The PDK used here is ASAP7 with modified .lib files: the timing, capacitance and power values were changed, while the .lef, .gds and wire RC files are unchanged. All results below are for the modified .lib, and differ from what the original PDK gives.

### src/rtl/formula_arbiter.sv
// -----------------------------------------------------------------------------
// formula_arbiter
//   Shares one pipelined formula unit among NREQ requesters. A round-robin
//   arbiter picks at most one requester per cycle, its operands are registered
//   and sent to the formula unit, and a tag pipe that runs alongside the unit
//   labels each returning result with its requester id. Tagged results go into
//   a show-ahead result FIFO. A credit counter limits how much work can be in
//   flight, so every returning result is guaranteed a free FIFO slot.
//
// Ports
//   clk, rstn              clock, synchronous active-low reset
//   req_valid/req_ready    per-requester handshake (req_ready is one-hot or 0)
//   req_a/b/c/d            packed operands, requester i at [i*N +: N]
//   f_valid, f_a..f_d      issue strobe and operands to the formula unit
//   f_o_valid, f_q         result strobe and value from the formula unit
//   rsp_valid/rsp_ready    result handshake; rsp_id/rsp_q show the FIFO head
//   busy                   work in flight or results buffered
//   err                    sticky tag/result misalignment flag
// -----------------------------------------------------------------------------
module formula_arbiter #(
    parameter int N          = 8,
    parameter int NREQ       = 4,
    parameter int LAT        = 5,
    parameter int FIFO_DEPTH = 8
) (
    input  logic                      clk,
    input  logic                      rstn,
    input  logic [NREQ-1:0]           req_valid,
    output logic [NREQ-1:0]           req_ready,
    input  logic [NREQ*N-1:0]         req_a,
    input  logic [NREQ*N-1:0]         req_b,
    input  logic [NREQ*N-1:0]         req_c,
    input  logic [NREQ*N-1:0]         req_d,
    output logic                      f_valid,
    output logic [N-1:0]              f_a,
    output logic [N-1:0]              f_b,
    output logic [N-1:0]              f_c,
    output logic [N-1:0]              f_d,
    input  logic                      f_o_valid,
    input  logic [N-1:0]              f_q,
    output logic                      rsp_valid,
    input  logic                      rsp_ready,
    output logic [$clog2(NREQ)-1:0]   rsp_id,
    output logic [N-1:0]              rsp_q,
    output logic                      busy,
    output logic                      err
);

    localparam int IDW = $clog2(NREQ);
    localparam int AW  = $clog2(FIFO_DEPTH);
    localparam int CW  = $clog2(FIFO_DEPTH + 1);

    logic [IDW-1:0]     ptr_reg;
    logic [CW-1:0]      credits_reg;
    logic [IDW-1:0]     grant_id;
    logic               grant_found;
    logic               issue;
    logic [N-1:0]       sel_a, sel_b, sel_c, sel_d;

    logic               f_valid_reg;
    logic [N-1:0]       f_a_reg, f_b_reg, f_c_reg, f_d_reg;
    logic [IDW-1:0]     tag_reg;

    logic               tag_v_reg  [LAT];
    logic [IDW-1:0]     tag_id_reg [LAT];
    logic               tag_any;
    logic               err_reg;

    logic [IDW+N-1:0]   mem [FIFO_DEPTH];
    logic [AW-1:0]      wr_ptr_reg;
    logic [AW-1:0]      rd_ptr_reg;
    logic [CW-1:0]      count_reg;
    logic               push;
    logic               pop;

    // ---------------- round-robin arbitration ----------------
    always_comb begin
        logic [IDW:0]   sum;
        logic [IDW-1:0] idx;
        grant_found = 1'b0;
        grant_id    = '0;
        sum         = '0;
        idx         = '0;
        for (int k = 0; k < NREQ; k++) begin
            sum = {1'b0, ptr_reg} + (IDW+1)'(k);
            if (sum >= (IDW+1)'(NREQ)) begin
                sum = sum - (IDW+1)'(NREQ);
            end
            idx = sum[IDW-1:0];
            if (!grant_found && req_valid[idx]) begin
                grant_found = 1'b1;
                grant_id    = idx;
            end
        end
    end

    // No grant without a credit; rstn gating keeps req_ready low during reset.
    assign issue = rstn && (credits_reg != '0) && grant_found;

    generate
        for (genvar gi = 0; gi < NREQ; gi++) begin : g_ready
            assign req_ready[gi] = issue && (grant_id == IDW'(gi));
        end
    endgenerate

    always_comb begin
        sel_a = '0;
        sel_b = '0;
        sel_c = '0;
        sel_d = '0;
        for (int k = 0; k < NREQ; k++) begin
            if (grant_id == IDW'(k)) begin
                sel_a = req_a[k*N +: N];
                sel_b = req_b[k*N +: N];
                sel_c = req_c[k*N +: N];
                sel_d = req_d[k*N +: N];
            end
        end
    end

    // ---------------- pointer, issue register ----------------
    always_ff @(posedge clk) begin
        if (!rstn) begin
            ptr_reg     <= '0;
            f_valid_reg <= 1'b0;
            f_a_reg     <= '0;
            f_b_reg     <= '0;
            f_c_reg     <= '0;
            f_d_reg     <= '0;
            tag_reg     <= '0;
        end else begin
            f_valid_reg <= issue;
            if (issue) begin
                ptr_reg <= (grant_id == IDW'(NREQ-1)) ? '0 : grant_id + IDW'(1);
                f_a_reg <= sel_a;
                f_b_reg <= sel_b;
                f_c_reg <= sel_c;
                f_d_reg <= sel_d;
                tag_reg <= grant_id;
            end
        end
    end

    assign f_valid = f_valid_reg;
    assign f_a     = f_a_reg;
    assign f_b     = f_b_reg;
    assign f_c     = f_c_reg;
    assign f_d     = f_d_reg;

    // ---------------- tag pipe (mirrors formula latency) ----------------
    always_ff @(posedge clk) begin
        if (!rstn) begin
            for (int k = 0; k < LAT; k++) begin
                tag_v_reg[k]  <= 1'b0;
                tag_id_reg[k] <= '0;
            end
        end else begin
            tag_v_reg[0]  <= f_valid_reg;
            tag_id_reg[0] <= tag_reg;
            for (int k = 1; k < LAT; k++) begin
                tag_v_reg[k]  <= tag_v_reg[k-1];
                tag_id_reg[k] <= tag_id_reg[k-1];
            end
        end
    end

    always_comb begin
        tag_any = 1'b0;
        for (int k = 0; k < LAT; k++) begin
            tag_any = tag_any | tag_v_reg[k];
        end
    end

    always_ff @(posedge clk) begin
        if (!rstn) begin
            err_reg <= 1'b0;
        end else if (tag_v_reg[LAT-1] != f_o_valid) begin
            err_reg <= 1'b1;
        end
    end

    assign err = err_reg;

    // ---------------- result FIFO (show-ahead, asynchronous head read) -------
    // The head must be visible the cycle after the write, so the storage is
    // read combinationally; at this depth it maps to distributed RAM.
    assign pop  = rsp_valid && rsp_ready;
    // Credits make overflow impossible in normal operation; the guard only
    // protects FIFO state when a stray f_o_valid arrives (err case).
    assign push = f_o_valid && ((count_reg != CW'(FIFO_DEPTH)) || pop);

    always_ff @(posedge clk) begin
        if (push) begin
            mem[wr_ptr_reg] <= {tag_id_reg[LAT-1], f_q};
        end
    end

    always_ff @(posedge clk) begin
        if (!rstn) begin
            wr_ptr_reg <= '0;
            rd_ptr_reg <= '0;
            count_reg  <= '0;
        end else begin
            if (push) begin
                wr_ptr_reg <= wr_ptr_reg + AW'(1);
            end
            if (pop) begin
                rd_ptr_reg <= rd_ptr_reg + AW'(1);
            end
            case ({push, pop})
                2'b10:   count_reg <= count_reg + CW'(1);
                2'b01:   count_reg <= count_reg - CW'(1);
                default: count_reg <= count_reg;
            endcase
        end
    end

    assign rsp_valid       = (count_reg != '0);
    assign {rsp_id, rsp_q} = mem[rd_ptr_reg];

    // ---------------- credits ----------------
    always_ff @(posedge clk) begin
        if (!rstn) begin
            credits_reg <= CW'(FIFO_DEPTH);
        end else begin
            case ({issue, pop})
                2'b10:   credits_reg <= credits_reg - CW'(1);
                2'b01:   credits_reg <= credits_reg + CW'(1);
                default: credits_reg <= credits_reg;
            endcase
        end
    end

    assign busy = tag_any | f_valid_reg | rsp_valid;

endmodule

### config.mk
export PLATFORM = asap7
export DESIGN_NAME = formula_arbiter
export DESIGN_NICKNAME = d
export VERILOG_FILES = /design/src/rtl/formula_arbiter.sv
export SDC_FILE = /design/constraint.sdc
export NUM_CORES = 1
export LEC_CHECK = 0
export BC_NLDM_LIB_FILES = /design/modified/asap7sc7p5t_AO_RVT_FF_nldm_211120.lib /design/modified/asap7sc7p5t_INVBUF_RVT_FF_nldm_220122.lib /design/modified/asap7sc7p5t_OA_RVT_FF_nldm_211120.lib /design/modified/asap7sc7p5t_SIMPLE_RVT_FF_nldm_211120.lib /design/modified/asap7sc7p5t_SEQ_RVT_FF_nldm_220123.lib
export BUFFER_PORTS_ARGS = -buffer_cell BUFx2_ASAP7_75t_R
export CORE_MARGIN = 0.5
export CORE_UTILIZATION = 55
export CORNER = BC
export DETAILED_ROUTE_END_ITERATION = 10
export GPL_TIMING_DRIVEN = 0
export PLACE_DENSITY = 0.89
export SLEW_MARGIN = 0
export SYNTH_ARGS = -nofsm -noshare
export SYNTH_HDL_FRONTEND = slang
export SYNTH_SLANG_ARGS = --single-unit
### constraint.sdc
# times in ps, capacitances in fF
create_clock -name clk -period 550 [get_ports clk]
set_input_delay 137.5 -clock clk [delete_from_list [all_inputs] [get_ports clk]]
set_output_delay 137.5 -clock clk [all_outputs]
set_load 2 [all_outputs]
### asap7_excerpts/config.mk
# From asap7/config.mk (excerpt)
# The design's config.mk overrides what is set with ?=.
export DONT_USE_CELLS          = *x1p*_ASAP7* *xp*_ASAP7*
export DONT_USE_CELLS          += SDF* ICG*
export PLACE_DENSITY ?= 0.60
export MIN_ROUTING_LAYER       ?= M2
export MIN_CLK_ROUTING_LAYER   ?= M4
export MAX_ROUTING_LAYER       ?= M7
### asap7_excerpts/tech.lef
# From asap7/lef/asap7_tech_1x_201209.lef (excerpt)
LAYER M2
  TYPE ROUTING ;
  DIRECTION HORIZONTAL ;
  WIDTH 0.018 ;
  PITCH 0.045 0.036 ;
END M2
LAYER M3
  TYPE ROUTING ;
  DIRECTION VERTICAL ;
  PITCH 0.036 ;
  WIDTH 0.018 ;
END M3
LAYER M4
  TYPE ROUTING ;
  DIRECTION HORIZONTAL ;
  PITCH 0.048 ;
  WIDTH 0.024 ;
END M4
LAYER M5
  TYPE ROUTING ;
  DIRECTION VERTICAL ;
  PITCH 0.048 ;
  WIDTH 0.024 ;
END M5
LAYER M6
  TYPE ROUTING ;
  DIRECTION HORIZONTAL ;
  PITCH 0.064 ;
  WIDTH 0.032 ;
END M6
LAYER M7
  TYPE ROUTING ;
  DIRECTION VERTICAL ;
  PITCH 0.064 ;
  WIDTH 0.032 ;
  TYPE ROUTING ;
  DIRECTION VERTICAL ;
END M7
# From asap7/lef/asap7sc7p5t_28_R_1x_220121a.lef (excerpt)
SITE asap7sc7p5t
  CLASS CORE ;
  SIZE 0.054 BY 0.270 ;
END asap7sc7p5t
### asap7_excerpts/setRC.tcl
# From asap7/setRC.tcl (excerpt)
# kohm/um and fF/um, for estimates until the routed wires are extracted.
set_layer_rc -layer M2 -resistance 4.62311E-02 -capacitance 1.84542E-01
set_layer_rc -layer M3 -resistance 3.63251E-02 -capacitance 1.53955E-01
set_layer_rc -layer M4 -resistance 2.03083E-02 -capacitance 1.89434E-01
set_layer_rc -layer M5 -resistance 1.93005E-02 -capacitance 1.71593E-01
set_layer_rc -layer M6 -resistance 1.18619E-02 -capacitance 1.76146E-01
set_layer_rc -layer M7 -resistance 1.25311E-02 -capacitance 1.47030E-01
set_wire_rc -signal -resistance 3.23151E-02 -capacitance 1.73323E-01
set_wire_rc -clock -resistance 5.13971E-02 -capacitance 1.44549E-01
### asap7_excerpts/modified/cells.lib
/* modified .lib (not the original values) */
/* An excerpt, not the whole library; the values are the modified ones that the flow read. It holds,
   for a selection of cell families, the type with the most total area after synthesis (run 1). Some
   cells of the worst setup path after layout (run 1) are included. Delay tables are given for some
   arcs of that path, cut to the rows and columns near its slews and loads. Where several tables fit
   an arc's edges, the slowest sets its delay; tables that set no delay on this path are left out.
   Further tables are examples, with their first few index points only. All files have the units and
   conditions of the first. Everything else is left out. */
/* /design/modified/asap7sc7p5t_AO_RVT_FF_nldm_211120.lib (modified) */
library (asap7sc7p5t_AO_RVT_FF_nldm_211120) {
  delay_model : table_lookup;
  capacitive_load_unit (1,ff);
  leakage_power_unit : "1pW";
  time_unit : "1ps";
  voltage_unit : "1V";
  nom_voltage : 0.77;
  lu_table_template (delay_template_7x7_x1) {
    variable_1 : input_net_transition;
    variable_2 : total_output_net_capacitance;
  }
  power_lut_template (power_template_7x7_x1) {
    variable_1 : input_transition_time;
    variable_2 : total_output_net_capacitance;
  }
  cell (AO21x1_ASAP7_75t_R) {
    area : 0.08748;
    leakage_power () {
      value : 30.3456;
    }
    pin (Y) {
      direction : output;
      function : "(A1 * A2) + (B)";
      internal_power () {
        related_pin : "B";
        when : "(!A1 * !A2)";
        rise_power (power_template_7x7_x1) {
          index_1 ("5, 10, 20");
          index_2 ("0.72, 1.44, 2.88");
          values ( \
            "0.0896854, 0.0939046, 0.0975636", \
            "0.085379, 0.0888509, 0.0926381", \
            "0.0828576, 0.0860047, 0.0900043" \
          );
        }
      }
    }
    pin (A1) {
      direction : input;
      capacitance : 0.539407;
      rise_capacitance : 0.539407;
      fall_capacitance : 0.532089;
    }
    pin (A2) {
      direction : input;
      capacitance : 0.551731;
      rise_capacitance : 0.551731;
      fall_capacitance : 0.551581;
    }
    pin (B) {
      direction : input;
      capacitance : 0.551983;
      rise_capacitance : 0.545332;
      fall_capacitance : 0.551983;
    }
  }
  cell (AOI221x1_ASAP7_75t_R) {
    area : 0.20412;
    pin (Y) {
      direction : output;
      function : "(!A1 * !B1 * !C) + (!A1 * !B2 * !C) + (!A2 * !B1 * !C) + (!A2 * !B2 * !C)";
      timing () {
        related_pin : "B2";
        timing_sense : negative_unate;
        timing_type : combinational;
        when : "(A1 * !A2 * B1 * !C)";
        cell_fall (delay_template_7x7_x1) {
          index_1 ("20, 40, 80");
          index_2 ("2.88, 5.76");
          values ( \
            "34.3838, 52.5843", \
            "40.087, 58.9431", \
            "49.0716, 70.2658" \
          );
        }
      }
    }
    pin (A1) {
      direction : input;
      capacitance : 0.848827;
      rise_capacitance : 0.833984;
      fall_capacitance : 0.848827;
    }
    pin (A2) {
      direction : input;
      capacitance : 0.808847;
      rise_capacitance : 0.800164;
      fall_capacitance : 0.808847;
    }
    pin (B1) {
      direction : input;
      capacitance : 0.85091;
      rise_capacitance : 0.837348;
      fall_capacitance : 0.85091;
    }
    pin (B2) {
      direction : input;
      capacitance : 0.815362;
      rise_capacitance : 0.807315;
      fall_capacitance : 0.815362;
    }
    pin (C) {
      direction : input;
      capacitance : 0.829407;
      rise_capacitance : 0.829407;
      fall_capacitance : 0.828384;
    }
  }
}
/* /design/modified/asap7sc7p5t_INVBUF_RVT_FF_nldm_220122.lib (modified) */
library (asap7sc7p5t_INVBUF_RVT_FF_nldm_211120) {
  lu_table_template (delay_template_7x7_x1) {
    variable_1 : input_net_transition;
    variable_2 : total_output_net_capacitance;
  }
  cell (BUFx2_ASAP7_75t_R) {
    area : 0.0729;
    leakage_power () {
      value : 31.3123;
    }
    pin (Y) {
      direction : output;
      function : "A";
      timing () {
        related_pin : "A";
        timing_sense : positive_unate;
        timing_type : combinational;
        cell_fall (delay_template_7x7_x1) {
          index_1 ("5, 10");
          index_2 ("1.44, 2.88, 5.76");
          values ( \
            "24.1112, 28.0899, 34.9578", \
            "27.0594, 31.0412, 37.8563" \
          );
        }
      }
    }
    pin (A) {
      direction : input;
      capacitance : 0.490486;
      rise_capacitance : 0.490486;
      fall_capacitance : 0.4902;
    }
  }
  cell (BUFx6f_ASAP7_75t_R) {
    area : 0.1458;
    pin (Y) {
      direction : output;
      function : "A";
      timing () {
        related_pin : "A";
        timing_sense : positive_unate;
        timing_type : combinational;
        cell_fall (delay_template_7x7_x1) {
          index_1 ("10, 20");
          index_2 ("5.76, 11.52, 23.04");
          values ( \
            "26.9714, 31.941, 40.6748", \
            "32.5525, 37.431, 46.1599" \
          );
        }
      }
    }
    pin (A) {
      direction : input;
      capacitance : 1.13319;
      rise_capacitance : 1.13319;
      fall_capacitance : 1.13018;
    }
  }
  cell (INVx1_ASAP7_75t_R) {
    area : 0.04374;
    leakage_power () {
      value : 13.3726;
    }
    pin (Y) {
      direction : output;
      function : "!A";
      timing () {
        related_pin : "A";
        timing_sense : negative_unate;
        timing_type : combinational;
        cell_rise (delay_template_7x7_x1) {
          index_1 ("10, 20, 40");
          index_2 ("0.72, 1.44, 2.88");
          values ( \
            "11.639, 15.4394, 22.1552", \
            "15.288, 20.3361, 28.2908", \
            "20.3854, 27.0797, 37.7356" \
          );
        }
      }
    }
    pin (A) {
      direction : input;
      capacitance : 0.608507;
      rise_capacitance : 0.608473;
      fall_capacitance : 0.608507;
    }
  }
}
/* /design/modified/asap7sc7p5t_OA_RVT_FF_nldm_211120.lib (modified) */
library (asap7sc7p5t_OA_RVT_FF_nldm_211120) {
  lu_table_template (delay_template_7x7_x1) {
    variable_1 : input_net_transition;
    variable_2 : total_output_net_capacitance;
  }
  power_lut_template (power_template_7x7_x1) {
    variable_1 : input_transition_time;
    variable_2 : total_output_net_capacitance;
  }
  cell (OA211x2_ASAP7_75t_R) {
    area : 0.11664;
    leakage_power () {
      value : 39.5532;
    }
    pin (Y) {
      direction : output;
      function : "(A1 * B * C) + (A2 * B * C)";
      internal_power () {
        related_pin : "C";
        when : "(!A1 * A2 * B)";
        rise_power (power_template_7x7_x1) {
          index_1 ("5, 10, 20");
          index_2 ("1.44, 2.88");
          values ( \
            "0.193497, 0.198555", \
            "0.191702, 0.19659", \
            "0.189475, 0.193604" \
          );
        }
      }
    }
    pin (A1) {
      direction : input;
      capacitance : 0.508696;
      rise_capacitance : 0.504441;
      fall_capacitance : 0.508696;
    }
    pin (A2) {
      direction : input;
      capacitance : 0.536194;
      rise_capacitance : 0.535863;
      fall_capacitance : 0.536194;
    }
    pin (B) {
      direction : input;
      capacitance : 0.410796;
      rise_capacitance : 0.410796;
      fall_capacitance : 0.404474;
    }
    pin (C) {
      direction : input;
      capacitance : 0.420425;
      rise_capacitance : 0.420425;
      fall_capacitance : 0.412793;
    }
  }
  cell (OA21x2_ASAP7_75t_R) {
    area : 0.10206;
    pin (Y) {
      direction : output;
      function : "(A1 * B) + (A2 * B)";
      timing () {
        related_pin : "A2";
        timing_sense : positive_unate;
        timing_type : combinational;
        cell_fall (delay_template_7x7_x1) {
          index_1 ("40, 80");
          index_2 ("1.44, 2.88");
          values ( \
            "47.2805, 51.9173", \
            "59.6037, 64.4706" \
          );
        }
      }
    }
    pin (A1) {
      direction : input;
      capacitance : 0.581256;
      rise_capacitance : 0.573513;
      fall_capacitance : 0.581256;
    }
    pin (A2) {
      direction : input;
      capacitance : 0.609581;
      rise_capacitance : 0.609581;
      fall_capacitance : 0.609516;
    }
    pin (B) {
      direction : input;
      capacitance : 0.598142;
      rise_capacitance : 0.598142;
      fall_capacitance : 0.591497;
    }
  }
}
/* /design/modified/asap7sc7p5t_SIMPLE_RVT_FF_nldm_211120.lib (modified) */
library (asap7sc7p5t_SIMPLE_RVT_FF_nldm_250407) {
  lu_table_template (delay_template_7x7) {
    variable_1 : input_net_transition;
    variable_2 : total_output_net_capacitance;
  }
  cell (AND4x1_ASAP7_75t_R) {
    area : 0.10206;
    cell_leakage_power : 48.0707;
    leakage_power () {
      value : 48.0707;
    }
    pin (Y) {
      direction : output;
      function : "(A * B * C * D)";
      timing () {
        related_pin : "A";
        timing_sense : positive_unate;
        timing_type : combinational;
        cell_rise (delay_template_7x7) {
          index_1 ("5, 10, 20");
          index_2 ("0.72, 1.44, 2.88");
          values ( \
            "20.9377, 24.1116, 29.4393", \
            "22.2111, 25.3835, 30.6979", \
            "25.0614, 28.2194, 33.5178" \
          );
        }
      }
    }
    pin (A) {
      direction : input;
      capacitance : 0.65759;
      rise_capacitance : 0.656388;
      fall_capacitance : 0.65759;
    }
    pin (B) {
      direction : input;
      capacitance : 0.613859;
      rise_capacitance : 0.613859;
      fall_capacitance : 0.603316;
    }
    pin (C) {
      direction : input;
      capacitance : 0.612111;
      rise_capacitance : 0.612111;
      fall_capacitance : 0.600632;
    }
    pin (D) {
      direction : input;
      capacitance : 0.630056;
      rise_capacitance : 0.630056;
      fall_capacitance : 0.617848;
    }
  }
  cell (FAx1_ASAP7_75t_R) {
    area : 0.20412;
    cell_leakage_power : 71.2607;
    leakage_power () {
      value : 71.2607;
    }
    pin (CON) {
      direction : output;
      function : "(!A * !B) + (!A * !CI) + (!B * !CI)";
      timing () {
        related_pin : "A";
        timing_sense : negative_unate;
        timing_type : combinational;
        cell_rise (delay_template_7x7) {
          index_1 ("5, 10, 20");
          index_2 ("0.72, 1.44, 2.88");
          values ( \
            "22.4738, 28.5216, 40.4843", \
            "24.6406, 30.7088, 42.707", \
            "28.6045, 34.6723, 46.7008" \
          );
        }
      }
    }
    pin (SN) {
      direction : output;
      function : "(A * B * !CI) + (A * !B * CI) + (!A * B * CI) + (!A * !B * !CI)";
    }
    pin (A) {
      direction : input;
      capacitance : 2.02285;
      rise_capacitance : 2.02285;
      fall_capacitance : 2.02099;
    }
    pin (B) {
      direction : input;
      capacitance : 2.21956;
      rise_capacitance : 2.21632;
      fall_capacitance : 2.21956;
    }
    pin (CI) {
      direction : input;
      capacitance : 1.63478;
      rise_capacitance : 1.63255;
      fall_capacitance : 1.63478;
    }
  }
  cell (NAND2x1_ASAP7_75t_R) {
    area : 0.08748;
    cell_leakage_power : 30.6696;
    leakage_power () {
      value : 30.6696;
    }
    pin (Y) {
      direction : output;
      function : "(!A) + (!B)";
      timing () {
        related_pin : "A";
        timing_sense : negative_unate;
        timing_type : combinational;
        cell_rise (delay_template_7x7) {
          index_1 ("5, 10");
          index_2 ("0.72, 1.44");
          values ( \
            "12.0202, 15.1237", \
            "14.5607, 17.6827" \
          );
        }
      }
    }
    pin (A) {
      direction : input;
      capacitance : 1.14372;
      rise_capacitance : 1.14372;
      fall_capacitance : 1.10803;
    }
    pin (B) {
      direction : input;
      capacitance : 1.14538;
      rise_capacitance : 1.14368;
      fall_capacitance : 1.14538;
    }
  }
  cell (NOR2x1_ASAP7_75t_R) {
    area : 0.08748;
    cell_leakage_power : 24.3126;
    leakage_power () {
      value : 24.3126;
    }
    pin (Y) {
      direction : output;
      function : "(!A * !B)";
      timing () {
        related_pin : "A";
        timing_sense : negative_unate;
        timing_type : combinational;
        cell_rise (delay_template_7x7) {
          index_1 ("5, 10, 20");
          index_2 ("0.72, 1.44, 2.88");
          values ( \
            "11.4636, 14.6553, 20.8977", \
            "13.5227, 16.8162, 23.0899", \
            "16.1755, 20.1023, 27.0734" \
          );
        }
      }
    }
    pin (A) {
      direction : input;
      capacitance : 1.19838;
      rise_capacitance : 1.15803;
      fall_capacitance : 1.19838;
    }
    pin (B) {
      direction : input;
      capacitance : 1.21461;
      rise_capacitance : 1.21461;
      fall_capacitance : 1.21245;
    }
  }
  cell (OR3x1_ASAP7_75t_R) {
    area : 0.08748;
    cell_leakage_power : 45.8682;
    leakage_power () {
      value : 45.8682;
    }
    pin (Y) {
      direction : output;
      function : "(A) + (B) + (C)";
      timing () {
        related_pin : "C";
        timing_sense : positive_unate;
        timing_type : combinational;
        cell_fall (delay_template_7x7) {
          index_1 ("10, 20, 40");
          index_2 ("0.72, 1.44, 2.88");
          values ( \
            "33.8373, 38.0457, 45.0292", \
            "36.6297, 40.8188, 47.8055", \
            "40.8135, 45.1408, 52.3293" \
          );
        }
      }
    }
    pin (A) {
      direction : input;
      capacitance : 0.477197;
      rise_capacitance : 0.477197;
      fall_capacitance : 0.476301;
    }
    pin (B) {
      direction : input;
      capacitance : 0.447627;
      rise_capacitance : 0.439066;
      fall_capacitance : 0.447627;
    }
    pin (C) {
      direction : input;
      capacitance : 0.471776;
      rise_capacitance : 0.462209;
      fall_capacitance : 0.471776;
    }
  }
  cell (XNOR2x2_ASAP7_75t_R) {
    area : 0.16038;
    cell_leakage_power : 98.7936;
    leakage_power () {
      value : 98.7936;
    }
    pin (Y) {
      direction : output;
      function : "(A * B) + (!A * !B)";
      timing () {
        related_pin : "A";
        timing_sense : non_unate;
        timing_type : combinational;
        cell_rise (delay_template_7x7) {
          index_1 ("5, 10, 20");
          index_2 ("1.44, 2.88, 5.76");
          values ( \
            "27.9927, 31.0536, 36.5492", \
            "29.5524, 32.6207, 38.1108", \
            "32.2824, 35.3468, 40.851" \
          );
        }
      }
    }
    pin (A) {
      direction : input;
      capacitance : 0.844147;
      rise_capacitance : 0.839147;
      fall_capacitance : 0.844147;
    }
    pin (B) {
      direction : input;
      capacitance : 0.791185;
      rise_capacitance : 0.791185;
      fall_capacitance : 0.716209;
    }
  }
}
/* /design/modified/asap7sc7p5t_SEQ_RVT_FF_nldm_220123.lib (modified) */
library (asap7sc7p5t_SEQ_RVT_FF_nldm_220123) {
  lu_table_template (delay_template_7x7) {
    variable_1 : input_net_transition;
    variable_2 : total_output_net_capacitance;
  }
  power_lut_template (passive_power_template_7x1) {
    variable_1 : input_transition_time;
  }
  cell (DFFHQNx1_ASAP7_75t_R) {
    area : 0.2916;
    leakage_power () {
      value : 84.3909;
    }
    pin (QN) {
      direction : output;
      function : "IQN";
      timing () {
        related_pin : "CLK";
        timing_sense : non_unate;
        timing_type : rising_edge;
        cell_rise (delay_template_7x7) {
          index_1 ("5, 10, 20");
          index_2 ("0.72, 1.44");
          values ( \
            "34.7675, 38.1988", \
            "36.3876, 39.7779", \
            "39.0285, 42.4618" \
          );
        }
      }
    }
    pin (CLK) {
      direction : input;
      capacitance : 0.438488;
      rise_capacitance : 0.434657;
      fall_capacitance : 0.438488;
      internal_power () {
        when : "(!D * !QN)";
        fall_power (passive_power_template_7x1) {
          index_1 ("5, 10, 20");
          values ( \
            "0.817531, 0.810932, 0.805058" \
          );
        }
      }
    }
    pin (D) {
      direction : input;
      capacitance : 0.521934;
      rise_capacitance : 0.521934;
      fall_capacitance : 0.520175;
    }
    ff (IQN,IQNN) {
      clocked_on : "CLK";
      next_state : "!D";
    }
  }
}
Results with the modified .lib:
# Word level (Yosys, flattened, before mapping)
# Memories as Yosys holds them, arrays and structs flattened. A register that Yosys moved wholly into a read port is not among the register bits.
# Index checks and enable logic that the tools add are counted.
# word_totals
regBits	52
inputBits	144
ramBits	95
word_cells	137
out_inout_bits	50
n_memories	3
# classes
order_cmp	8
addsub	14
bitwise_logic	16
mux	55
reduce_logical	20
eq_ne	9
# mem_list
name	words	width	rd	rd_ports_with_merged_regs	write_ports	line_no	rtl
mem	8	10	1	1	1	69	logic [IDW+N-1:0] mem [FIFO_DEPTH];
tag_id_reg	5	2	5	0	5	65	logic [IDW-1:0] tag_id_reg [LAT];
tag_v_reg	5	1	5	0	5	64	logic tag_v_reg [LAT];
# op_table
operator	count
2-to-1 mux 8 bit	16
2-to-1 mux 2 bit	14
2-to-1 mux 1 bit	17
bitwise OR 1 bit	16
one-hot mux 4 bit (2 select lines)	2
< comparator 2 x 3 -> 1 bit (second input constant)	4
logical AND 1 bit	11
>= comparator 3 bit (second input constant)	3
adder 4 x 1 -> 4 bit (second input constant)	2
binary-select mux 1 bit (select 2 bit)	4
== test 2 bit (second input constant)	4
nonzero test 4 bit	2
subtractor 2 x 1 -> 2 bit (second input constant)	4
subtractor 4 x 1 -> 4 bit (second input constant)	2
adder 2 x 2 -> 3 bit (second input constant)	2
adder 3 x 1 -> 3 bit (second input constant)	2
== test 2 x 1 -> 1 bit (second input constant)	3
2-to-1 mux 3 bit	2
!= test 4 bit (second input constant)	1
nonzero test 2 bit	2
adder 2 x 1 -> 3 bit (second input constant)	1
>= comparator 2 x 3 -> 1 bit (second input constant)	1
zero test 1 bit	3
adder 2 x 1 -> 2 bit (second input constant)	1
3 further kinds	3

# Depth between registers and ports, before layout
# Gate-level depths: netlist (run 1).
# logic_depth
word_depth	19
mapped_depth	11
mapped_depth_nobuf	10

# Worst setup path after synthesis (run 1)
# No wires, ideal clock.
# synth_path
path_type	input -> output
startpoint	in req_valid[0]
endpoint	out req_ready[2]
required_time_ps	412.5
path_slack_ps	66.6
t_arrival_ps	345.9
path_buffers	2
cell_stages	6
cell_sequence	BUFx6f > AOI221x1 > OA21x2 > BUFx3 > OR3x1 > INVx1
# synth_via
elab_chain_cells	14
elab_cells_between_ends	25
classes_between	eq/ne: 1; mux: 16; reduce/logical: 8
# synth_rtl
item	line_no	rtl
start, declared	28	input logic [NREQ-1:0] req_valid,
binary-select mux 1 bit (select 2 bit)	90	if (!grant_found && req_valid[idx]) begin
2-to-1 mux 1 bit (implied by the code)	90	
2-to-1 mux 1 bit	90	
zero test 1 bit	90	
logical AND 1 bit	90	
2-to-1 mux 1 bit	90	
zero test 1 bit	90	
logical AND 1 bit	90	
2-to-1 mux 1 bit	90	
zero test 1 bit	90	
logical AND 1 bit	90	
2-to-1 mux 2 bit / 2-to-1 mux 1 bit (equally long branches)	90	
== test 2 bit / logical AND 1 bit (equally long branches)	102, 98	
logical AND 1 bit *	102	assign req_ready[gi] = issue && (grant_id == IDW'(gi));
end, declared	29	output logic [NREQ-1:0] req_ready,
# Every way passes the cells marked *; elsewhere a longest branch is shown, timed or not. The select of a mux whose other input is x is not followed.

# Worst setup path after layout (run 1)
# layout_path
startpoint	in req_valid[3]
endpoint	out req_ready[2]
# Same word-level chain as after synthesis.

# Use of the excerpt's cells after synthesis (run 1)
# synth_cells_by_type
lib_cell	count	total_area_um2
DFFHQNx1	150	43.740
OA211x2	136	15.863
AO21x1	98	8.573
OA21x2	78	7.961
BUFx2	86	6.269
NAND2x1	70	6.124
NOR2x1	60	5.249
INVx1	94	4.112
AND4x1	12	1.225
OR3x1	14	1.225
XNOR2x2	7	1.123
FAx1	4	0.816
BUFx6f	5	0.729
AOI221x1	2	0.408
types not in the excerpt (18)	97	11.912
total	913	115.328

# Slew, load and delay along the final worst setup path (run 1)
# Extracted parasitics: loads include the wires, and delays are computed at the effective capacitance, not at the whole load.
# layout_launch
path_type	input -> output
input_arrival_ps	137.5
# layout_arcs
lib_cell	arc	edge_in_out	input_wire_delay_ps	in_slew_ps	fanout	output_load_fF	cell_delay_ps
BUFx2	A->Y	fall->fall	0.1	0.2	5	4.55	29.0
INVx1	A->Y	fall->rise	0.6	27.3	2	1.48	23.0
AOI221x1	B2->Y	rise->fall	0.1	27.8	4	3.09	37.8
OA21x2	A2->Y	fall->fall	0.4	68.0	2	1.83	57.2
BUFx6f	A->Y	fall->fall	0.1	19.8	10	8.29	34.2
OR3x1	C->Y	fall->fall	0.5	20.1	1	0.65	36.2
INVx1	A->Y	fall->rise	0.0	15.0	1	0.53	12.3
BUFx2	A->Y	rise->rise	0.0	13.5	1	2.78	31.3
# layout_capture
t_arrival_ps	400.8
required_time_ps	412.5
path_slack_ps	11.7

Results with the modified .lib:
==> results.txt, run 1 <==
- First-pass GRT wire length: 4200 µm
- Slowest CP cell: OA21x2
* Routed wl M4: 324 µm
- In the synthesized netlist the async set-or-reset flop fraction comes to 0%.
* Clock network latency to the later pin of the worst-skew pair: 112 ps
- Min-Delay Path Class: flip-flop to flip-flop
- Summed over all nets, the half-perimeter wirelength after detailed placement is 1950 µm.
- Total Negative Setup Slacks: 0 ps
- After synthesis, the cell types taking the most area are DFFHQNx1 38%, OA211x2 14%, AO21x1 7.4%.
- Average size of a mapped cell: 0.126 µm²
* DRC marker count from the first detailed-route iteration: 219
- For this block, wires on M2 add up to 901 µm.
- Setup crit start: req_valid[3]
- The run finished with clean final reports.
* Detailed Route WL: 2640 µm
* Hold depth: 1
- For the worst setup path, the data required time is 413 ps.
* Largest net degree at the start of global routing: 17
- After floorplanning, the core was divided into 53 placement rows.
- The net count of the finished layout is 1271.
- Cell Count, Final, Fillers Out: 1242
- The clock arrives with 6.88 ps of skew.
- Kind of critical path: primary input to primary output
* TritonCTS buffer count: 17
* Source of the worst hold timing path: tag_id_reg[0][2]$_SDFF_PN0_
* Yosys top cell by area: DFFHQNx1
- CP cell instances: BUFx2 > INVx1 > AOI221x1 > OA21x2 > BUFx6f > OR3x1 > INVx1 > BUFx2
- DIE WIDTH: 15.5 µm
- Number of remaining DRC errors: 0
- For this design the ratio of total power to cell area is 13700 nW/µm².
* Slew at the pin closest to its max-slew limit: 88.9 ps
- Count of placed standard cells including taps: 1201
- Floorplan Core Area: 206 µm²
* Ports: 194
- Reg-to-Reg Start: count_reg[2]$_SDFFE_PN0P_
* GRT overflow: 0
- By instance count, the leading cell after synthesis is DFFHQNx1.
* Synthesis warning total: 3
* Shortest clock period the worst path allows after layout: 538 ps
- After clock tree synthesis, the clock-pin slew on the worst setup and hold paths is 23 ps.
- In the synthesized netlist the dominant register cell turns out to be DFFHQNx1.
* First-pass iteration count of the detailed router: 4
- Once the floorplan was initialized, standard cells occupied 55.9% of the core.
- In this run the clock root is driven by a BUFx4.
- The floorplan step defined a die boundary enclosing 240 µm².
- The number of pins exceeding their max-slew limit in the final report is 0.
- The floorplan step set the die height to 15.5 µm.
- The detailed router placed 9330 vias in this run.
- Portion of the clock cycle consumed by the worst path in the final layout: 97.9%
* Worst Setup Start Kind: primary input
* Final-report hold violation count: 0
* Maximum resistive drop on vdd: 4.09 mV
- Data on the critical path arrives at its endpoint at 401 ps.
* Post-synth top area share: 37.9%
- TritonCTS built the clock tree.
- Leak: 39.6 nW
- Average wire length per cell after detail routing: 2.12 µm
- Compared with the post-synthesis result, the final layout area differs by 20.3%.
- Share of layout cells above drive strength 1: 52.7%
* Leading post-synthesis cells by instance count: 150 x DFFHQNx1, 136 x OA211x2, 98 x AO21x1, 94 x INVx1, 86 x BUFx2
- Buffers placed on the I/O ports in this run total 182.
* Number of instances in the synthesized netlist: 913
- STA classifies the critical path endpoint as a primary output.
* Number of sinks on the clock net: 150
* Maximum achievable frequency: 1860 MHz
- Weighted congestion reported at the end of routability-driven placement: 0.591
* Netlist cell types: 32
* Maximum fanout count along the critical path: 10
* Overall routing resource usage: 13.3%
- Largest stage delay on the critical path: 57 ps
* R2R depth: 10
- Number of levels in the clock H-tree: 4
- 0 antenna diodes ended up in the layout.
- Headroom to the max-slew limit: 72.2%
- Via-per-instance ratio: 7.51
* Total length of routed M3 wires: 1270 µm
* Max FFs per register: 80
* Post-synthesis cell area: 115 µm²
* Synthesized flop and latch total: 150
- Maximum capacitance violations: 0
- The count of nets left with antenna violations once routing finished came out at 0.
- The clock passes through at most 2 buffers.
* Endpoints failing setup: 0
- The share of the Yosys chip area taken by registers is 37.9%.
* Synth Net Count: 1061
- The via count of the first global-routing pass was 9038.
-- worst max-delay path, delay by kind of cell --
kind	cells	cell delay [ps]
buffers and inverters	5	130
AND/OR/NAND/NOR	1	36
AO/OA/AOI/OAI	2	95
-- where the power goes --
group | switching, mW | internal, mW
registers | 0.0771 | 0.685
logic | 0.333 | 0.393
clock network | 0.156 | 0.259
total | 0.566 | 1.34
-- path summary, 6_finish.rpt --
path / to / slack [ps]
max: req_ready[2] / 12
min: tag_id_reg[0][4]$_SDFF_PN0_ / 36
max reg2reg: count_reg[3]$_SDFFE_PN0P_ / 162
min reg2reg: tag_id_reg[0][4]$_SDFF_PN0_ / 36
-- timing repair --
action                                  in CTS  in global routing
hold buffers                                 0                  0
hold endpoints to repair                     0                  0
endpoints found under the setup margin      13                 13
resized for setup                           14                 13
setup buffers                                3                  7
pin swaps                                    1                  1
-- cell type report --
class                   instances  area, µm²
inverters                      97       4.43
well taps                     106       3.09
clock buffers                  21       4.40
plain buffers                  92       7.76
multi-input cells             573       60.0
flip-flops and latches        150       43.7
clock inverters                11       1.15
fillers                      1024       67.6
repair buffers                192       14.1
-- cells in the final DEF, fill, tap and decap left out, drive strengths merged, types with 14 or more instances in the layout --
cell / instances
AO21: 98
AO221: 33
BUF: 305
DFFHQN: 150
INV: 107
NAND2: 70
NOR2: 61
OA21: 78
OA211: 136
OR3: 14
-- stage by stage --
step	instance area, µm²	total power, mW	hold WS (ps)	util, %	setup slack (ps)
after detailed placement	132	1.48	40.5	63.8	-17.0
after global routing	139	1.96	38.5	67.2	-0.700
after global placement	132	1.47	40.5	63.8	-14.4
final	139	1.90	36.0	67.2	11.7
after floorplan	115	1.33	40.0	-	66.6
after CTS	138	1.89	37.3	66.8	0.150
-- logic make-up after synthesis --
logic type	count (synthesis)	synth area share, %
compound gates	364	34.9
buf+inv	190	10.0
fa+ha+maj	4	0.708
simple gates	196	15.2
xor+xnor	9	1.25
flops	150	37.9
-- layer usage --
layer  share of wire (%)  GRT usage (%)
M6                     0              0
M7                     0              0
M2                    34           28.6
M4                    12           4.60
M3                    48           26.8
M5                   5.2           4.84
(Power assumes the default switching activity.)
==> inputs of run 2 (changes only) <==
GPL_TIMING_DRIVEN = not set   (was 0)
clock period = 650 ps   (was 550 ps; I/O delays follow)
Results with the modified .lib:
==> results.txt, run 2 (synthesis results as in run 1) <==
* Status: finished clean
- Post-detailed-route count of antenna-violating nets: 0 (unchanged)
- Ports: 194 (unchanged)
- WHS: 36.7 ps (+0.609 ps)
- Based on the critical path, the design can be clocked at up to 1630 MHz.
- The sum of overflow across all layers after global routing was 0 (unchanged).
- The power density over the cells came to 12000 nW/µm² (-13%).
- Clock transition at the registers of the reported paths: 23 ps (about the same)
- Source of the worst hold timing path: tag_id_reg[0][3]$_SDFF_PN0_
* First-pass GRT wire length: 3900 µm (-7.0%)
- The final worst clock skew is 6.49 ps (-0.395 ps).
- Leaving out fill and tap cells, the most frequent cell in the layout is BUFx2.
* Hold depth: 1 (unchanged)
- Average wire length per cell after detail routing: 2.12 µm (-0.13%)
- STA classifies the critical path endpoint as a primary output.
- The total negative setup slack was 0 ps (unchanged).
- Slew at the pin closest to its max-slew limit: 236 ps (+147 ps)
- Reg-to-Reg Start: ptr_reg[1]$_SDFFE_PN0P_
- The required time reported for the critical path endpoint came to 488 ps (+75 ps).
* Number of post-CTS setup repair buffers: 0 (-3)
- The number of flip-flops in the largest register is 80 (unchanged).
- The worst max-slew margin expressed relative to the limit was 26.3% (-46 points).
* # hold bufs at CTS: 0 (unchanged)
- Worst Setup Start Kind: flip-flop
* Smallest setup slack after layout: 35.8 ps (+24.1 ps)
- Reg2Reg Capture Point: f_d[1]$_SDFFE_PN0P_
* Overall routing resource usage: 12.3% (-0.97 points)
* Initial core utilization: 55.9% (unchanged)
- The half-perimeter wire length of the detailed placement result was 1700 µm (-13%).
- The fraction of final layout cells with drive strength greater than 1 was 49.5% (-3.3 points).
* Final net count: 1190 (-6.4%)
* Largest net degree at the start of global routing: 65 (+48)
* Number of levels in the clock H-tree: 4 (unchanged)
- Endpoints failing setup: 0 (unchanged)
- By startpoint and endpoint, the worst setup path is classified as flip-flop to primary output.
- The endpoint arrival time on the critical path was 452 ps (+51 ps).
* Chip Height: 15.5 µm (unchanged)
* Floorplan Core Area: 206 µm² (unchanged)
- R2R depth: 6 (-4)
- Maximum resistive drop on vdd: 4.28 mV (+4.7%)
- Portion of the clock cycle consumed by the worst path in the final layout: 94.5%
- Floorplan die area: 240 µm² (unchanged)
* Final-report hold violation count: 0 (unchanged)
- The placer congestion estimate is 0.581 (-1.8%).
* Via total after detailed routing: 8886 (-4.8%)
- The number of buffers between clock root and the deepest sink is 2 (unchanged).
* DRC marker count from the first detailed-route iteration: 268 (+22%)
- Maximum fanout count along the critical path: 20 (+10)
- Root buf cell: BUFx4
- Unrepaired setup endpoints after global routing: no
- Number of buffer cells added on primary ports: 193 (+6.0%)
* Maximum capacitance violations: 0 (unchanged)
* DIE WIDTH: 15.5 µm (unchanged)
* Post-route total power: 1.59 mW (-17%)
- FP Rows: 53 (unchanged)
- Clock network latency to the later pin of the worst-skew pair: 112 ps (about the same)
- The setup slack at placement came to 34.6 ps (+51.6 ps).
* First-pass iteration count of the detailed router: 4 (unchanged)
- The count of clock tree sinks is 150 (unchanged).
- The via count of the first global-routing pass came to 8418 (-6.9%).
- Counting I/O delays and the setup requirement, the final critical path takes 614 ps.
- The area growth from synthesis to layout is 14.7%.
- The worst hold path terminates at tag_id_reg[0][5]$_SDFF_PN0_.
* Commonest non-fill, non-tap cells in the layout: 193 x BUFx2, 149 x DFFHQNx1, 136 x OA211x2, 98 x AO21x1, 92 x INVx1
- CTS tree: built
- The average vias per placed instance is 7.65 (+1.9%).
* Total count of max-transition violations in the final report: 0 (unchanged)
- The DRC violation count after routing is 0 (unchanged).
* TritonCTS buffer count: 17 (unchanged)
* Internal reg-to-reg setup slack: 239 ps (+77 ps)
* Min-Delay Path Class: flip-flop to flip-flop
- The final core area utilization came to 64.1% (-3.1 points).
* Leak: 37.4 nW (-5.5%)
- Detailed Route WL: 2460 µm (-6.6%)
- Antenna Diode Count: 0 (unchanged)
==> run 2: cell count changes in the layout (fill, tap and decap cells not counted), sizes merged <==
cell and change:
INV -1, CKINVDC -1, BUF -79
==> run 2: metrics by stage <==
step           instance area [µm²]  cells
2_1_floorplan                  115    913
3_3_place_gp                   126   1129
3_5_place_dp                   126   1129
4_1_cts                        132   1161
5_1_grt                        132   1161
6_report                       132   1161
==> run 2: worst max-delay path, stage by stage, from the launching register on <==
cell and delay (ps):
DFFHQNx1 94, INVx3 54, OA211x2 90, AO21x1 29
OA21x2 36, BUFx2 33
==> run 2: layout make-up <==
type,instances,area [µm²]
tap,106,3.09
inverter,97,4.45
clock inverter,9,0.802
sequential,150,43.8
multi-input combinational,573,60.1
fill,997,74.1
timing repair buffer,203,15.2
clock buffer,23,4.88
==> run 2: repair_timing <==
item | CTS | global route
resized for setup | 3 | 2
endpoints found under the setup margin | 10 | 10
pin swaps | 0 | 0
==> run 2: per-layer routing <==
| layer | wire [µm] | vias up | global-route usage, % |
|---|---|---|---|
| M1 | - | 3442 | - |
| M2 | 854 | 4611 | 27.0 |
| M3 | 1150 | 687 | 23.5 |
| M4 | 309 | 146 | 4.70 |
| M5 | 146 | 0 | 5.34 |
| M6 | 0 | 0 | 0 |
| M7 | 0 | - | 0 |
==> run 2: power breakdown <==
part | internal [mW] | total [mW] | switching (mW)
Combinational | 0.303 | 0.562 | 0.259
Clock | 0.240 | 0.371 | 0.132
Sequential | 0.580 | 0.655 | 0.0746
==> run 2: worst max-delay path by stage <==
stage                      start           end  depth (start not counted)
floorplan           req_valid[0]  req_ready[2]                          6
global placement       flip-flop      rsp_q[1]                          5
detailed placement     flip-flop      rsp_q[1]                          5
CTS                    flip-flop      rsp_q[1]                          5
global route           flip-flop      rsp_q[1]                          5
finish                 flip-flop      rsp_q[1]                          5
==> inputs of run 3 (changes only) <==
BUFFER_PORTS_ARGS = -buffer_cell BUFx4_ASAP7_75t_R   (was -buffer_cell BUFx2_ASAP7_75t_R)
clock period = 590 ps   (was 650 ps; I/O delays follow)
Results with the modified .lib:
==> results.txt, run 3 (synthesis results as in run 1) <==
- Maximum resistive drop on vdd: 4.27 mV (-0.28%)
- The number of port buffers is 193 (unchanged).
* Cell Count, Final, Fillers Out: 1164 (+0.26%)
* TritonCTS buffer count: 17 (unchanged)
- Routed wl M4: 373 µm (+21%)
* Leak: 39.5 nW (+5.7%)
- The cell row count came to 53 (unchanged).
- Overall routing resource usage: 12.8% (+0.48 points)
- Maximum fanout count along the critical path: 25 (+25%)
- Headroom to the max-slew limit: 27.2% (+0.96 points)
* Number of levels in the clock H-tree: 4 (unchanged)
- Setup repair after global routing left no endpoint under its margin.
- Via total after detailed routing: 8959 (+0.82%)
* Antenna Diode Count: 0 (unchanged)
* Kind of critical path: flip-flop to primary output
* CP arrival: 425 ps (-27 ps)
* Final-report hold violation count: 0 (unchanged)
- Max FFs per register: 80 (unchanged)
- Final net count: 1193 (+0.25%)
- Clock network latency to the later pin of the worst-skew pair: 113 ps (about the same)
- The CTS clock-pin slew for the worst setup and hold paths came to 23 ps (about the same).
- The number of search-and-repair iterations in the first detailed-routing pass is 4 (unchanged).
* Most frequent standard cell in the layout excluding fill and tap cells: BUFx4
- In the layout the commonest cells are 194 x BUFx4, 149 x DFFHQNx1, 136 x OA211x2, 98 x AO21x1, 93 x INVx1.
* Total Negative Setup Slacks: 0 ps (unchanged)
- Detailed Route WL: 2510 µm (+1.8%)
- The chip width is 15.5 µm (unchanged).
* Initial core utilization: 55.9% (unchanged)
- For this run, the top clock speed supported by timing is 1750 MHz.
- The routed length on M3 was 1170 µm (+1.9%).
- The placer congestion estimate is 0.575 (-0.93%).
- The number of setup violations in the final report is 0 (unchanged).
* DRC marker count from the first detailed-route iteration: 340 (+27%)
- Worst Setup Start Kind: flip-flop
- The cell count after placement came to 1132 (+0.27%).
- Routed length on M2: 818 µm (-4.2%)
- The number of pins exceeding their max-slew limit in the final report is 0 (unchanged).
- Post-detailed-route count of antenna-violating nets: 0 (unchanged)
* Ports: 194 (unchanged)
- The half-perimeter wire length of the detailed placement result was 1730 µm (+1.9%).
- CTS tree: built
- Number of post-CTS setup repair buffers: 0 (unchanged)
- Chip Height: 15.5 µm (unchanged)
- The average vias per placed instance was 7.70 (+0.56%).
- Req. time, crit path: 443 ps (-45 ps)
- Portion of the clock cycle consumed by the worst path in the final layout: 97.0%
- The smallest clock period supported by the final layout is computed as 573 ps.
* Endpoint kind of the worst setup timing path: primary output
* Average wire length per cell after detail routing: 2.15 µm (+1.5%)
- Floorplan die area: 240 µm² (unchanged)
* First-pass GRT wire length: 4020 µm (+3.1%)
- The max capacitance violation total is 0 (unchanged).
* Min-Delay Path Class: flip-flop to flip-flop
- The pin slew with the least headroom to its limit was 233 ps (-3.09 ps).
- The fraction of final layout cells with drive strength greater than 1 was 49.5% (about the same).
* CTS max path bufs: 2 (unchanged)
* Layout Area Growth over Synthesis: 19.3%
- The final core area utilization was 66.7% (+2.6 points).
* Floorplan Core Area: 206 µm² (unchanged)
- The root buffer cell chosen for the clock tree is BUFx4.
- Number of sinks on the clock net: 150 (unchanged)
* Worst Clk Skew: 6.74 ps (+0.249 ps)
* Status: finished clean
* Number of global-route vias before repair: 8346 (-0.86%)
* GRT overflow: 0 (unchanged)
- Cell area power density: 12800 nW/µm² (+6.7%)
* Largest net degree at the start of global routing: 65 (unchanged)
* Fill cells: 992 (-0.50%)
- The DRC violation count after routing was 0 (unchanged).
[run 3: cell types whose count changed in the layout (fill, tap and decap cells not counted), sizes merged]
cell / change
INV: +4
BUF: -1
[run 3: timing repair]
item / in CTS / in global routing
hold buffers: 0 / 0
resized for setup: 4 / 0
setup endpoints to repair: 10 / 0
[run 3: worst max-delay path: stages, from the launching register on]
cell and delay (ps):
DFFHQNx2 74, BUFx6f 57, OA211x2 71, OR3x1 37, OA21x2 27, BUFx4 37
[run 3: path summary, 6_finish.rpt]
| path | start | endpoint | slack (ps) | depth (start not counted) |
|---|---|---|---|---|
| setup reg to reg | credits_reg[1]$_SDFFE_PN0P_ | f_d[3]$_SDFFE_PN0P_ | 199 | 6 |
| setup / recovery | flip-flop | rsp_q[5] | 17 | 5 |
| hold / removal | tag_id_reg[0][2]$_SDFF_PN0_ | tag_id_reg[0][4]$_SDFF_PN0_ | 37 | 1 |
| hold reg to reg | tag_id_reg[0][2]$_SDFF_PN0_ | tag_id_reg[0][4]$_SDFF_PN0_ | 37 | 1 |
[run 3: cell type report]
class,count,area [µm²],area share [%]
clock buffers,19,3.81,2.77
inverters,97,4.43,3.22
flip-flops and latches,150,43.8,31.8
multi-input cells,573,60.1,43.7
repair buffers,206,21.1,15.3
clock inverters,13,1.31,0.954
well taps,106,3.09,2.25
[run 3: through the flow]
| step | hold WS (ps) | cell area, µm² | power, mW | setup slack, ps |
|---|---|---|---|---|
| 6_report | 37.3 | 138 | 1.76 | 17.5 |
| 5_1_grt | 39.3 | 138 | 1.81 | 2.90 |
| 4_1_cts | 37.8 | 138 | 1.76 | 18.2 |
| 3_5_place_dp | 40.9 | 132 | 1.41 | 19.3 |
| 3_3_place_gp | 40.5 | 132 | 1.40 | 28.6 |
| 2_1_floorplan | 40.0 | 115 | 1.24 | 86.6 |
[run 3: layer usage]
metal  vias to the layer above  track usage, %  share of wire (%)
M2                        4574            28.0                 33
M4                         167            5.72                 15
M6                           0               0                  0
M7                           -               0                  0
M1                        3448               -                  -
M3                         770            24.1                 47
M5                           0            5.11                5.6
[run 3: where the power goes]
| group | internal, mW | total, mW | switching [mW] |
|---|---|---|---|
| Combinational | 0.384 | 0.680 | 0.295 |
| Sequential | 0.639 | 0.714 | 0.0751 |
| Clock | 0.215 | 0.367 | 0.153 |
| Total | 1.24 | 1.76 | 0.523 |
